==> src/rtl/hazard_pkg.sv <==
// hazard_pkg: shared types and helpers for the pipeline hazard scheduler.
//   REG_AW      : register address width
//   FWD_*       : 2-bit EX operand-select encodings
//   stage_tag_t : shadow tag {dst, we, ld} kept per pipeline stage
//   writes()    : stage really writes a register (r0 never counts)
//   src_hit()   : a used source matches a writing stage
//   fwd_sel()   : MEM-over-WB forwarding priority for one EX source
package hazard_pkg;

   localparam int unsigned REG_AW = 5;

   localparam logic [1:0] FWD_RF  = 2'b00;
   localparam logic [1:0] FWD_MEM = 2'b01;
   localparam logic [1:0] FWD_WB  = 2'b10;

   typedef struct packed {
      logic [REG_AW-1:0] dst;
      logic              we;
      logic              ld;
   } stage_tag_t;

   // A write to r0 is discarded by the register file, so it never creates a dependency.
   function automatic logic writes(input stage_tag_t t);
      return t.we && (t.dst != '0);
   endfunction

   function automatic logic src_hit(input logic uses, input logic [REG_AW-1:0] src,
                                    input stage_tag_t t);
      return uses && writes(t) && (src == t.dst);
   endfunction

   function automatic logic [1:0] fwd_sel(input logic [REG_AW-1:0] src,
                                          input stage_tag_t mem, input stage_tag_t wb);
      if (src_hit(1'b1, src, mem)) return FWD_MEM;
      if (src_hit(1'b1, src, wb))  return FWD_WB;
      return FWD_RF;
   endfunction

endpackage

==> src/rtl/hazard_stage_tag.sv <==
// hazard_stage_tag: one shadow pipeline-stage tag register.
//   clk, rst_n : clock, asynchronous active-low reset (clears the tag)
//   clear      : synchronous clear, loads an all-zero tag (bubble)
//   d, q       : next / current stage tag
module hazard_stage_tag
   import hazard_pkg::*;
(
   input  logic       clk,
   input  logic       rst_n,
   input  logic       clear,
   input  stage_tag_t d,
   output stage_tag_t q
);

   always_ff @(posedge clk or negedge rst_n) begin
      if (!rst_n)     q <= '0;
      else if (clear) q <= '0;
      else            q <= d;
   end

endmodule

==> src/rtl/hazard_ctrl.sv <==
// hazard_ctrl: 5-stage pipeline hazard scheduler.
// Tracks shadow tags of the instructions in EX/MEM/WB and produces the IF/ID
// stall, ID/EX bubble, IF/ID flush and EX forwarding selects.
//   Inputs : clk, rst_n (async, active low), ID decode fields (id_valid, id_rs,
//            id_rt, id_uses_rs, id_uses_rt, id_dst, id_regwrite, id_memread),
//            ex_branch_taken from EX branch resolution.
//   Outputs: stall_if_id, bubble_ex, flush_if_id, fwd_a, fwd_b (00 regfile,
//            01 EX/MEM, 10 MEM/WB), stall_count (saturating stall cycles).
// Build option: define HAZARD_FORWARD_EN to enable forwarding (only load-use
// stalls). Undefined, fwd_a/fwd_b stay 00 and any EX or MEM writer of an ID
// source stalls.
module hazard_ctrl
   import hazard_pkg::*;
#(
   parameter int unsigned CNT_W = 16
) (
   input  logic              clk,
   input  logic              rst_n,
   input  logic              id_valid,
   input  logic [REG_AW-1:0] id_rs,
   input  logic [REG_AW-1:0] id_rt,
   input  logic              id_uses_rs,
   input  logic              id_uses_rt,
   input  logic [REG_AW-1:0] id_dst,
   input  logic              id_regwrite,
   input  logic              id_memread,
   input  logic              ex_branch_taken,
   output logic              stall_if_id,
   output logic              bubble_ex,
   output logic              flush_if_id,
   output logic [1:0]        fwd_a,
   output logic [1:0]        fwd_b,
   output logic [CNT_W-1:0]  stall_count
);

   stage_tag_t        ex_d, ex_q, mem_q, wb_d, wb_q;
   logic [REG_AW-1:0] ex_rs, ex_rt;
   logic              hit_ex, hazard, stall_int, bubble_int;
   logic [1:0]        fwd_a_int, fwd_b_int;
   logic              unused_tags;

   always_comb begin
      ex_d = '{dst: id_dst, we: id_regwrite & id_valid, ld: id_memread & id_valid};
      wb_d = '{dst: mem_q.dst, we: mem_q.we, ld: 1'b0};
   end

   hazard_stage_tag u_ex  (.clk(clk), .rst_n(rst_n), .clear(bubble_int), .d(ex_d),  .q(ex_q));
   hazard_stage_tag u_mem (.clk(clk), .rst_n(rst_n), .clear(1'b0),       .d(ex_q),  .q(mem_q));
   hazard_stage_tag u_wb  (.clk(clk), .rst_n(rst_n), .clear(1'b0),       .d(wb_d),  .q(wb_q));

   // EX source addresses travel alongside the EX tag for forwarding.
   always_ff @(posedge clk or negedge rst_n) begin
      if (!rst_n) begin
         ex_rs <= '0;
         ex_rt <= '0;
      end else if (bubble_int) begin
         ex_rs <= '0;
         ex_rt <= '0;
      end else begin
         ex_rs <= id_rs;
         ex_rt <= id_rt;
      end
   end

   always_comb begin
      hit_ex = id_valid && (src_hit(id_uses_rs, id_rs, ex_q) || src_hit(id_uses_rt, id_rt, ex_q));
`ifdef HAZARD_FORWARD_EN
      hazard      = hit_ex && ex_q.ld;
      fwd_a_int   = fwd_sel(ex_rs, mem_q, wb_q);
      fwd_b_int   = fwd_sel(ex_rt, mem_q, wb_q);
      unused_tags = mem_q.ld ^ wb_q.ld;
`else
      hazard      = hit_ex || (id_valid && (src_hit(id_uses_rs, id_rs, mem_q) ||
                                            src_hit(id_uses_rt, id_rt, mem_q)));
      fwd_a_int   = FWD_RF;
      fwd_b_int   = FWD_RF;
      unused_tags = ^{ex_rs, ex_rt, mem_q.ld, wb_q};
`endif
      // A taken branch squashes the ID instruction, so it wins over any stall.
      stall_int  = hazard && !ex_branch_taken;
      bubble_int = hazard || ex_branch_taken;
   end

   // Outputs are forced low while reset is held, including a flush requested by EX.
   always_comb begin
      stall_if_id = rst_n & stall_int;
      bubble_ex   = rst_n & bubble_int;
      flush_if_id = rst_n & ex_branch_taken;
      fwd_a       = rst_n ? fwd_a_int : FWD_RF;
      fwd_b       = rst_n ? fwd_b_int : FWD_RF;
   end

   always_ff @(posedge clk or negedge rst_n) begin
      if (!rst_n)
         stall_count <= '0;
      else if (stall_int && (stall_count != '1))
         stall_count <= stall_count + CNT_W'(1);
   end

endmodule

==> config.mk <==
export PLATFORM = asap7
export DESIGN_NAME = hazard_ctrl
export DESIGN_NICKNAME = d
export VERILOG_FILES = /design/src/rtl/hazard_pkg.sv /design/src/rtl/hazard_stage_tag.sv /design/src/rtl/hazard_ctrl.sv
export SDC_FILE = /design/constraint.sdc
export NUM_CORES = 1
export LEC_CHECK = 0
export BUFFER_PORTS_ARGS = -buffer_cell BUFx4_ASAP7_75t_R
export CORE_MARGIN = 0.75
export CORE_UTILIZATION = 58
export CORNER = WC
export CTS_CLUSTER_SIZE = 10
export DETAILED_ROUTE_END_ITERATION = 16
export GPL_ROUTABILITY_DRIVEN = 1
export PLACE_DENSITY = 0.86
export SLEW_MARGIN = 20
export SYNTH_ARGS = -nofsm -noshare
export SYNTH_HDL_FRONTEND = slang
export SYNTH_SLANG_ARGS = --single-unit
==> constraint.sdc <==
# times in ps, capacitances in fF
create_clock -name clk -period 688 [get_ports clk]
set_input_delay 68.8 -clock clk [delete_from_list [all_inputs] [get_ports clk]]
set_output_delay 68.8 -clock clk [all_outputs]
set_load 2 [all_outputs]
## Yosys cells after proc, flatten, opt, wreduce, memory -nomap -nowiden

Cells that the tools add are included.
Widths: inputs -> output; s select.

- Add/sub/neg operators: 1
- $mul: 0
- Div/mod/pow operators: 0
- $lt $le $gt $ge: 0
- Equal/unequal tests: 5
- Shifts and indexed selects: 0
- Multiplexer cells: 1
- Bitwise gates (word level): 5
- Reductions and logical operators: 21

Operators by type and width:

| kind | count |
|---|---|
| $eq 5x5->1 | 4 |
| $add 16x1->16 const B | 1 |
| $ne 16x16->1 const B | 1 |
| $logic_and 1x1->1 | 14 |
| $reduce_bool 5->1 | 2 |
| $mux 7 | 1 |
| $and 1x1->1 | 5 |
| $logic_or 1x1->1 | 4 |
| $logic_not 1->1 | 1 |

- Bits in registers: 28
- Bits in latches: 0
- Memory bits (writable): 0
- Bits in read-only memories: 0
- Output and inout port bits: 23
- Memories kept: 0

## Longest topological paths before layout

Gate-level depths: netlist of the first run.

- Depth after elaboration: 9
- Mapped depth: 8
- Depth with buffers taken out: 6

## Modules after synthesis

From an unflattened synthesis of the first run, not the netlist that was laid out.

- Cell total of the unflattened synthesis: 177
- Area, all modules: 25.384 µm²

Modules (own cells, without submodules):

| module | instances | cells an instance | area an instance (µm²) | seq. area each (µm²) |
|---|---|---|---|---|
| hazard_ctrl | 1 | 131 | 18.006 | 6.065 |
| hazard_stage_tag | 2 | 23 | 3.689 | 2.654 |

## Worst setup path before layout of the first run

OpenSTA, ideal clock, no wires.

- Path kind: register to register
- Start point: reg u_ex.q[6] (netlist bit)
- End point: reg stall_count[10]
- Library setup time: 39.1 ps
- Arrival: 441.0 ps
- Data required time: 648.9 ps
- Slack: 207.9 ps
- Cell stages (with the launch flop): 9
- Buffers on the path: 2
- Cells stage by stage: DFFASRHQNx1 -> XOR2x2 -> AND4x1 -> AO32x1 -> AO32x1 -> BUFx2 -> BUFx3 -> AND3x1 -> XNOR2x1

- Cells in the longest elaborated chain, start to end: 9
- Elaborated cells between the ends (all ways): 13
- Those cells by class: eq/ne: 2; reduce/logical: 11

Ends and longest elaborated chain:

| item | line | text |
|---|---|---|
| from (decl) | hazard_stage_tag.sv:12 | `output stage_tag_t q` |
| from (signal assigned) | hazard_stage_tag.sv:16 | `if (!rst_n) q <= '0;` |
| from (signal assigned) | hazard_stage_tag.sv:17 | `else if (clear) q <= '0;` |
| from (signal assigned) | hazard_stage_tag.sv:18 | `else q <= d;` |
| $reduce_bool 5->1 | hazard_pkg.sv:24 | `return t.we && (t.dst != '0);` |
| $logic_and 1x1->1 | hazard_pkg.sv:24 |  |
| $logic_and 1x1->1 (2 in a row) | hazard_pkg.sv:29 | `return uses && writes(t) && (src == t.dst);` |
| $logic_or 1x1->1 (*) | hazard_ctrl.sv:66 | `hit_ex = id_valid && (src_hit(id_uses_rs, id_rs, ex_q) \|\| src_hit(id_uses_rt, id_rt, ex_q));` |
| $logic_and 1x1->1 (*) | hazard_ctrl.sv:66 |  |
| $logic_or 1x1->1 (*) | hazard_ctrl.sv:73 | `hazard = hit_ex \|\| (id_valid && (src_hit(id_uses_rs, id_rs, mem_q) \|\|` |
| $logic_and 1x1->1 (*) | hazard_ctrl.sv:80 | `stall_int = hazard && !ex_branch_taken;` |
| $logic_and 1x1->1 (*) | hazard_ctrl.sv:96 | `else if (stall_int && (stall_count != '1))` |
| to (signal assigned) | hazard_ctrl.sv:97 | `stall_count <= stall_count + CNT_W'(1);` |
| to (decl) | hazard_ctrl.sv:33 | `output logic [CNT_W-1:0] stall_count` |

Mark *: on every way between the ends. The rest lies on a longest branch, timed or not.
A chain may end at the register's enable or synchronous reset.

## Final worst setup path of the first run

- Start point: reg u_ex.q[6] (netlist bit)
- End point: out stall_if_id

- Cells in the longest elaborated chain, start to end: 9
- Elaborated cells between the ends (all ways): 13
- Those cells by class: eq/ne: 2; bitwise: 1; reduce/logical: 10

Ends and longest elaborated chain:

| item | line | text |
|---|---|---|
| $reduce_bool 5->1 | hazard_pkg.sv:24 |  |
| $logic_and 1x1->1 | hazard_pkg.sv:24 |  |
| $logic_and 1x1->1 (2 in a row) | hazard_pkg.sv:29 |  |
| $logic_or 1x1->1 (*) | hazard_ctrl.sv:66 |  |
| $logic_and 1x1->1 (*) | hazard_ctrl.sv:66 |  |
| $logic_or 1x1->1 (*) | hazard_ctrl.sv:73 |  |
| $logic_and 1x1->1 (*) | hazard_ctrl.sv:80 |  |
| $and 1x1->1 (*) | hazard_ctrl.sv:86 | `stall_if_id = rst_n & stall_int;` |
| to (decl) | hazard_ctrl.sv:28 | `output logic stall_if_id,` |

Marked as above.

==> results.txt, run 1 <==
CTS Buf Count -> 3
Final Cycle Share -> 92.54%
Die H -> 7.855 um
hpwl dp -> 336.1 um
H-tree levels -> 1
WHS -> 18.94 ps
Warnings, synthesis -> 1
post-route cell area -> 29.79 um^2
Hold Path Class -> in2reg
Final #Nets -> 246
TritonCTS clock tree -> built
Post-Synthesis Cells -> 155
detailed router's first-iteration violation count -> 37
number of setup violations in the final report -> 0
Final ANT Viol Nets -> 0
Max Clock Freq -> 1571 MHz
smallest setup slack after layout -> 51.35 ps
1st-pass router iterations -> 3
post-synthesis sequential area ratio -> 45.30%
pins over their slew limit -> 0
Area growth syn-to-layout -> 27.13%
vias per inst -> 5.921
Vias -> 1,581
clock period minus worst slack -> 636.6 ps
clock-pin slew on the worst setup and hold paths -> 63 ps
grt total ovfl -> 0
drt wl/cell -> 1.524 um
total wire length -> 407 um
worst reg-to-reg path cell count -> 6
initial core utilization -> 59.72%
Placed Instance Area -> 29.50 um^2
M3 WL -> 211 um
first-pass GRT wire length -> 686 um
r2r endpoint -> stall_count[11]
Hold Vio Cnt, Final -> 0
fraction of layout cells with a size suffix above 1 -> 39.37%
Core Footprint -> 39.23 um^2
final clock skew -> 7.950 ps
reg2reg setup slack -> 141 ps
clock latency at the later pin of the worst-skew pair -> 73 ps
crit-path max FO -> 17
CP endpoint -> stall_if_id
RR Startpoint -> u_ex.q[6]
CTS-repair resized insts -> 0
CTS Buffer Depth -> 2
Setup crit start -> u_ex.q[6]
largest net degree at the start of global routing -> 32
status -> finished, final reports clean
Max Cap Viol -> 0
count of cell types in the netlist -> 29
worst-margin pin slew -> 191.2 ps
boundary pin count -> 46
overall power -> 0.00005653 W
P_leak -> 320.4 nW
wl on M2 -> 136 um
crit path kind -> reg2out
Fin Setup TNS -> 0 ps
Horiz. Die Dim -> 7.855 um
Setup WS pre-CTS -> 140.6 ps
final RePlAce weighted congestion -> 0.5462
M4 wire len -> 37 um
Cell Rows -> 23
cell area after synthesis -> 23.43 um^2
Slew headroom -> 40.26%
drc violations -> 0
Pwr Density -> 1898 nW/um^2
antenna cells -> 0
Global Route Usage Sum -> 8.919%
postcts setup bufs -> 0
maximum vdd drop -> 0.8402 mV
port bufs -> 40
crit path DAT -> 568 ps
endpoint class of the critical path -> output pin
DIE AREA -> 61.70 um^2
Worst setup SP type -> flop
Clock Sink Count -> 28
vias in the first global route -> 1,618
RSZ-0062 raised after global routing -> no
Mapped Avg Cell Area -> 0.1512 um^2
Yosys reg bits -> 28
CTS Root Buffer Type -> BUFx2
CP required -> 619 ps
repair_timing:
action,CTS,global route
hold buffers,0,1
hold endpoints to repair,0,6
endpoints found under the setup margin,0,0
area by class of cell:
type | instances | area [um^2]
multi-input combinational | 92 | 10.96
sequential | 28 | 10.61
fill | 194 | 9.448
timing repair buffer | 41 | 4.155
tie | 32 | 1.400
tap | 46 | 1.341
inverter | 25 | 1.094
clock buffer | 3 | 0.2187
sequential cells by signal, indices dropped and copies added (netlist names):
name,cells
stall_count,16
u_mem.q,6
u_ex.q,6
Yosys cell counts (all sizes together):
library cell / n / area (um^2)
DFFASRHQN: 28 / 10.61
INV: 25 / 1.094
XOR2: 18 / 2.887
XNOR2: 12 / 1.983
AND2: 10 / 0.8748
AND4: 10 / 1.064
AND3: 8 / 0.7144
BUF: 8 / 0.6707
NOR2: 8 / 0.6998
OR3: 4 / 0.3499
AO32: 3 / 0.3499
AOI21: 3 / 0.3499
NAND2: 3 / 0.2624
AND5: 2 / 0.2333
AO21: 2 / 0.1750
AO22: 2 / 0.2624
OR5: 2 / 0.2333
OA211: 1 / 0.1166
OA21: 1 / 0.1021
OAI21: 1 / 0.1166
OR2: 1 / 0.08748
OR4: 1 / 0.1021
TIEHI: 1 / 0.04374
TIELO: 1 / 0.04374
through the flow:
stage	std cells	util (%)
after floorplan	185	-
after global placement	263	75.18
after detailed placement	263	75.18
after CTS	266	75.73
after global routing	267	75.92
final	267	75.92
kinds of logic (layout without fill, tap and decap cells):
group                  after synthesis  count (layout)  synth area share (%)
XOR/XNOR                            30              30                 20.78
flip-flops                          28              28                 45.30
other                                2              32                0.3734
AO/OA/AOI/OAI                       13              13                 6.285
buffers and inverters               33              69                 7.530
AND/OR/NAND/NOR                     49              49                 19.73
power by group:
part,internal (W),total (W),switching (W)
Combinational,0.00000767,0.0000132,0.00000532
Clock,0.00000355,0.0000134,0.00000982
Sequential,0.0000286,0.0000299,0.00000126
worst min-delay path by stage:
stage,from,to,slack [ps],cells after the start
5_1_grt,id_regwrite,u_ex.q[1],14,2
3_5_place_dp,u_ex.q[1],u_mem.q[1],82,1
3_3_place_gp,u_ex.q[1],u_mem.q[1],79,1
4_1_cts,rst_n,stall_count[12],1,1
2_1_floorplan,rst_n,stall_count[0],41,0
6_report,id_regwrite,u_ex.q[1],19,2
metal layers:
layer	global-route usage, %	part of all wire [%]	vias up
M7	0	0	-
M6	0	0	0
M5	3.323	5.2	0
M4	1.889	9.1	29
M3	18.91	52	103
M2	19.46	33	855
M1	-	-	594
layout by cell type (no fill, tap or decap), types with 3 or more instances in the layout:
master,n
TIEHIx1,28
BUFx4,40
AND2x2,10
XNOR2x1,4
NOR2x1,8
AOI21x1,3
XOR2x2,18
XNOR2x2,8
TIELOx1,4
AND3x1,7
AND4x1,7
NAND2x1,3
OR3x1,4
DFFASRHQNx1,28
AND4x2,3
BUFx2,4
INVx1,25
AO32x1,3
critical path, stage by stage (launching register included):
cell         delay (ps)
DFFASRHQNx1         126
XOR2x2               63
AND4x1               46
AO32x1               44
AO32x1              116
AND2x2               60
BUFx4                37
No activity file was read; power rests on OpenSTA's default activity.
==> inputs of run 2 (changes only) <==
--- a/config.mk
+++ b/config.mk
@@ -12,6 +12,7 @@
 export CTS_CLUSTER_SIZE = 10
 export DETAILED_ROUTE_END_ITERATION = 16
 export GPL_ROUTABILITY_DRIVEN = 1
+export GPL_TIMING_DRIVEN = 0
 export PLACE_DENSITY = 0.86
 export SLEW_MARGIN = 20
 export SYNTH_ARGS = -nofsm -noshare
==> run 2 against run 1 <==
  * Maximum frequency up 0.88%
  * Critical path depth up 2
  * Routed wire length up 2.7%
  * Sequential cell count unchanged
  * Cell area up 2.8%
  * Combinational power about the same
  * Worst hold slack worse by 4.5 ps
  * Power up 9.2%
  * Register-to-register slack better by 27 ps
  * Global-route usage up 0.34 points
  * Sequential power about the same
  * Final cell count up 3.4%
  * Critical endpoint unchanged
  * Largest cell class unchanged
  * Largest power group unchanged
==> results.txt, run 2 (synthesis results as in run 1) <==
CTS-repair resized insts -> 0
Cell Rows -> 23
Flop pwr share -> 48.5%
Final Cycle Share -> 91.73%
Setup WS pre-CTS -> 154.7 ps
CP required -> 619 ps
M3 WL -> 211 um
Int Pwr -> 0.00004387 W
CTS Root Buffer Type -> BUFx2
final RePlAce weighted congestion -> 0.5511
most frequent cells in the layout -> BUFx4, DFFASRHQNx1, TIEHIx1
Largest register FFs -> 16
H-tree levels -> 1
CP endpoint -> stall_if_id
Critical Path Slowest Stage Cell -> DFFASRHQNx1
grt total ovfl -> 0
commonest non-fill, non-tap cell in the layout -> BUFx4
final clock skew -> 9.614 ps
Final ANT Viol Nets -> 0
1st-pass router iterations -> 2
overall power -> 0.00006171 W
number of setup violations in the final report -> 0
RSZ-0062 raised after global routing -> no
Clock power frac -> 29.5%
endpoint class of the critical path -> output pin
RR Startpoint -> u_mem.q[4]
Final #Nets -> 254
hpwl dp -> 337.9 um
Fin Setup TNS -> 0 ps
crit-path max FO -> 10
vias per inst -> 5.870
pins over their slew limit -> 0
Top reg by flops -> stall_count
vias in the first global route -> 1,637
Layout Cells excl Fill -> 276
first-pass GRT wire length -> 706 um
Switch Pwr -> 0.00001749 W
reg2reg setup slack -> 168 ps
worst reg-to-reg path cell count -> 8
crit path cell chain -> XOR2x2, OA211x2, AO22x1, AO32x1, BUFx2, BUFx3, AND2x2, BUFx4
Hold Vio Cnt, Final -> 0
crit path DAT -> 562 ps
placed insts -> 271
Max Cap Viol -> 0
Setup crit start -> u_mem.q[2]
largest net degree at the start of global routing -> 32
P_leak -> 345.0 nW
status -> finished, final reports clean
Area growth syn-to-layout -> 30.74%
Global Route Usage Sum -> 9.261%
Filler Cells Inserted -> 209
Comb power frac -> 21.9%
TritonCTS clock tree -> built
boundary pin count -> 46
Clock Sink Count -> 28
CTS Buffer Depth -> 2
M4 wire len -> 43 um
top flop regs -> stall_count x16, u_ex.q x6, u_mem.q x6
clock latency at the later pin of the worst-skew pair -> 79 ps
Max Clock Freq -> 1585 MHz
port bufs -> 40
smallest setup slack after layout -> 56.91 ps
Slew headroom -> 66.28%
antenna cells -> 0
clock-pin slew on the worst setup and hold paths -> 67 ps
end-of-flow core utilization -> 78.08%
wl on M2 -> 141 um
Worst setup SP type -> flop
Vias -> 1,620
Pwr Density -> 2015 nW/um^2
Die H -> 7.855 um
drc violations -> 0
DIE AREA -> 61.70 um^2
drt wl/cell -> 1.514 um
worst-margin pin slew -> 107.9 ps
slowest stage delay, CP -> 120 ps
total wire length -> 418 um
initial core utilization -> 59.72%
maximum vdd drop -> 0.8438 mV
Horiz. Die Dim -> 7.855 um
CTS Buf Count -> 3
crit path kind -> reg2out
r2r endpoint -> stall_count[10]
Core Footprint -> 39.23 um^2
clock period minus worst slack -> 631.1 ps
switching part of the total -> 28.35%
detailed router's first-iteration violation count -> 17
fraction of layout cells with a size suffix above 1 -> 41.74%
Hold Path Class -> in2reg
## run 2: power groups by stage
stage / sequential (W) / combinational, W / clock (W)
2_1_floorplan: 0.0000306 / 0.00000846 / 0
6_report: 0.0000299 / 0.0000135 / 0.0000182
3_5_place_dp: 0.0000308 / 0.0000134 / 0
5_1_grt: 0.0000300 / 0.0000143 / 0.0000195
3_3_place_gp: 0.0000308 / 0.0000131 / 0
4_1_cts: 0.0000299 / 0.0000135 / 0.0000184
## run 2: routing by layer
| metal | vias to the layer above | global-route usage (%) | share of wire (%) |
|---|---|---|---|
| M1 | 610 | - | - |
| M2 | 868 | 19.46 | 34 |
| M3 | 114 | 19.45 | 50 |
| M4 | 28 | 2.519 | 10 |
| M5 | 0 | 3.914 | 5.3 |
| M6 | 0 | 0 | 0 |
| M7 | - | 0 | 0 |
## run 2: worst min-delay path by stage
stage | startpoint | end | slack [ps] | cells after the start
after global placement | u_ex.q[1] | u_mem.q[1] | 79 | 1
after detailed placement | u_ex.q[1] | u_mem.q[1] | 82 | 1
final | id_regwrite | u_ex.q[1] | 14 | 2
after global routing | id_regwrite | u_ex.q[1] | 10 | 2
after floorplan | rst_n | stall_count[0] | 41 | 0
after CTS | id_regwrite | u_ex.q[1] | 15 | 2
## run 2: critical path: cells and delay by family (launching register included)
kind	cells	cell delay [ps]
XOR/XNOR	1	49
AO/OA/AOI/OAI	3	146
buffers and inverters	3	133
AND/OR/NAND/NOR	1	36
flip-flops	1	120
## run 2: final cells by class
type | instances | area, um^2 | share of cell area, %
Buffer | 8 | 0.6707 | 2.189
Tie cell | 32 | 1.400 | 4.569
Sequential cell | 28 | 10.61 | 34.65
Multi-Input combinational cell | 92 | 10.96 | 35.79
Clock buffer | 4 | 0.3937 | 1.285
Tap cell | 46 | 1.341 | 4.379
Inverter | 25 | 1.094 | 3.570
Timing Repair Buffer | 41 | 4.155 | 13.56
## run 2: through the flow
step | instance area [um^2] | hold WS, ps
after floorplan | 24.74 | 40.55
after global placement | 30.17 | 79.22
after detailed placement | 30.17 | 81.89
after CTS | 30.63 | 14.68
after global routing | 30.63 | 9.581
final | 30.63 | 14.43
## run 2: timing repair
item,CTS,global route
hold buffers,1,0
endpoints found under the hold margin,28,0
setup buffers,0,0
==> inputs of run 3 (changes only) <==
--- a/config.mk
+++ b/config.mk
@@ -7,14 +7,16 @@
 export LEC_CHECK = 0
 export BUFFER_PORTS_ARGS = -buffer_cell BUFx4_ASAP7_75t_R
 export CORE_MARGIN = 0.75
-export CORE_UTILIZATION = 58
+export CORE_UTILIZATION = 59
 export CORNER = WC
 export CTS_CLUSTER_SIZE = 10
 export DETAILED_ROUTE_END_ITERATION = 16
 export GPL_ROUTABILITY_DRIVEN = 1
 export GPL_TIMING_DRIVEN = 0
-export PLACE_DENSITY = 0.86
+export PLACE_DENSITY = 0.87
 export SLEW_MARGIN = 20
 export SYNTH_ARGS = -nofsm -noshare
 export SYNTH_HDL_FRONTEND = slang
+export SYNTH_HIERARCHICAL = 1
+export SYNTH_MINIMUM_KEEP_SIZE = 0
 export SYNTH_SLANG_ARGS = --single-unit
==> run 3 against run 2 <==
  * Final cell count grew 4.3%
  * Largest power group unchanged
  * Clock skew decreased by 1.4 ps
  * Sequential share of layout area decreased by 0.73 points
  * Critical path type unchanged
  * Worst hold slack improved by 0.89 ps
==> results.txt, run 3 <==
pins over their slew limit -> 0
Clock Sink Count -> 28
Fin Setup TNS -> 0 ps
slowest stage delay, CP -> 100 ps
first-pass GRT wire length -> 691 um
worst-margin pin slew -> 107.6 ps
fraction of layout cells with a size suffix above 1 -> 42.15%
initial core utilization -> 61.35%
end-of-flow core utilization -> 79.07%
Hold Path Class -> in2async
total wire length -> 403 um
Filler Cells Inserted -> 210
crit path DAT -> 583 ps
Post-Synthesis Cells -> 170
drc violations -> 0
port bufs -> 40
grt total ovfl -> 0
Area growth syn-to-layout -> 28.89%
Vias -> 1,596
crit path kind -> reg2out
drt wl/cell -> 1.399 um
wl on M2 -> 136 um
final RePlAce weighted congestion -> 0.5612
Final Cycle Share -> 94.70%
Worst setup SP type -> flop
clock period minus worst slack -> 651.6 ps
Final ANT Viol Nets -> 0
endpoint class of the critical path -> output pin
Hold Vio Cnt, Final -> 0
crit path cell chain -> INVx1, XNOR2x2, OA211x2, AND4x1, OA211x2, OA211x2, AND2x2, BUFx4
boundary pin count -> 46
crit-path max FO -> 17
commonest non-fill, non-tap cell in the layout -> BUFx4
CTS Buf Count -> 3
final clock skew -> 8.239 ps
Pwr Density -> 2058 nW/um^2
cell mode on critical path -> OA211x2
Largest register FFs -> 16
1st-pass router iterations -> 4
clock-pin slew on the worst setup and hold paths -> 71 ps
maximum vdd drop -> 1.037 mV
M4 wire len -> 39 um
TritonCTS clock tree -> built
DIE AREA -> 62.63 um^2
Max Cap Viol -> 0
Max Clock Freq -> 1535 MHz
Slew headroom -> 66.36%
CP required -> 619 ps
Horiz. Die Dim -> 7.914 um
postcts setup bufs -> 0
RSZ-0062 raised after global routing -> no
cell area after synthesis -> 24.28 um^2
vias in the first global route -> 1,623
clock latency at the later pin of the worst-skew pair -> 78 ps
status -> finished, final reports clean
M3 WL -> 203 um
CTS Root Buffer Type -> BUFx2
P_leak -> 345.9 nW
Warnings, synthesis -> 34
Critical Path Slowest Stage Cell -> DFFASRHQNx1
Mapped Avg Cell Area -> 0.1428 um^2
antenna cells -> 0
Final #Nets -> 266
Multi-input gate area -> 11.17 um^2
hpwl dp -> 331.5 um
CTS Buffer Depth -> 2
most frequent cells in the layout -> BUFx4, INVx1, DFFASRHQNx1, TIEHIx1, XNOR2x2
Global Route Usage Sum -> 9.046%
Top reg by flops -> stall_count
detailed router's first-iteration violation count -> 11
number of setup violations in the final report -> 0
register area -> 10.61 um^2
vias per inst -> 5.542
top flop regs -> stall_count x16, u_ex/q x6, u_mem/q x6
H-tree levels -> 1
Cell Rows -> 23
Core Footprint -> 39.57 um^2
largest net degree at the start of global routing -> 32
Die H -> 7.914 um
## run 3: layout make-up
cell class	count	area share (%)
Multi-Input combinational cell	93	35.69
Tie cell	33	4.613
Inverter	38	5.545
Timing Repair Buffer	41	13.28
Sequential cell	28	33.92
Clock buffer	4	1.258
Buffer	5	1.398
Tap cell	46	4.287
## run 3: stage by stage
stage | cells | setup WS [ps] | power, W | cell area [um^2] | hold slack, ps
floorplan | 199 | 127.2 | 0.00004168 | 25.54 | 40.55
detailed placement | 285 | 81.92 | 0.00004673 | 30.97 | 90.62
finish | 288 | 36.45 | 0.00006439 | 31.29 | 15.32
CTS | 289 | 13.63 | 0.00006422 | 31.36 | 16.02
global route | 288 | 12.90 | 0.00006672 | 31.29 | 9.178
global placement | 285 | 83.98 | 0.00004658 | 30.97 | 90.23
## run 3: report_power, final
| group | switching, W | internal [W] |
|---|---|---|
| Clock | 0.0000111 | 0.00000738 |
| Sequential | 0.000000378 | 0.0000296 |
| Combinational | 0.00000696 | 0.00000864 |
## run 3: routing by layer
metal	up-vias	global-route usage, %	share of wire (%)
M6	0	0	0
M7	-	0	0
M5	0	3.514	5.7
M4	30	2.224	9.7
M3	97	19.27	50
M1	620	-	-
M2	849	19.23	34
## run 3: final timing paths
kind                              endpoint  cells after the start       startpoint  slack (ps)
setup / recovery               stall_if_id                      8        u_ex/q[3]          36
hold / removal             stall_count[14]                      2            rst_n          15
setup reg to reg           stall_count[13]                      7   stall_count[2]          93
hold reg to reg            stall_count[12]                      1  stall_count[12]          90
max in group asynchronous   stall_count[7]                      2            rst_n         633
min in group clk                 u_ex/q[4]                      2        id_dst[2]          16
## run 3: what timing repair did
action,4_1_cts,5_1_grt
resized for setup,0,0
endpoints found under the setup margin,1,1
endpoints found under the hold margin,28,0
hold buffers,1,0
## run 3: critical path, delay by kind of cell, from the launching register on
family,cells,cell delay (ps)
xor gates and xnor gates,1,62
DFF,1,100
AOI/OAI and AO/OA,3,188
and+or+nand+nor,2,75
buffers and inverters,2,79
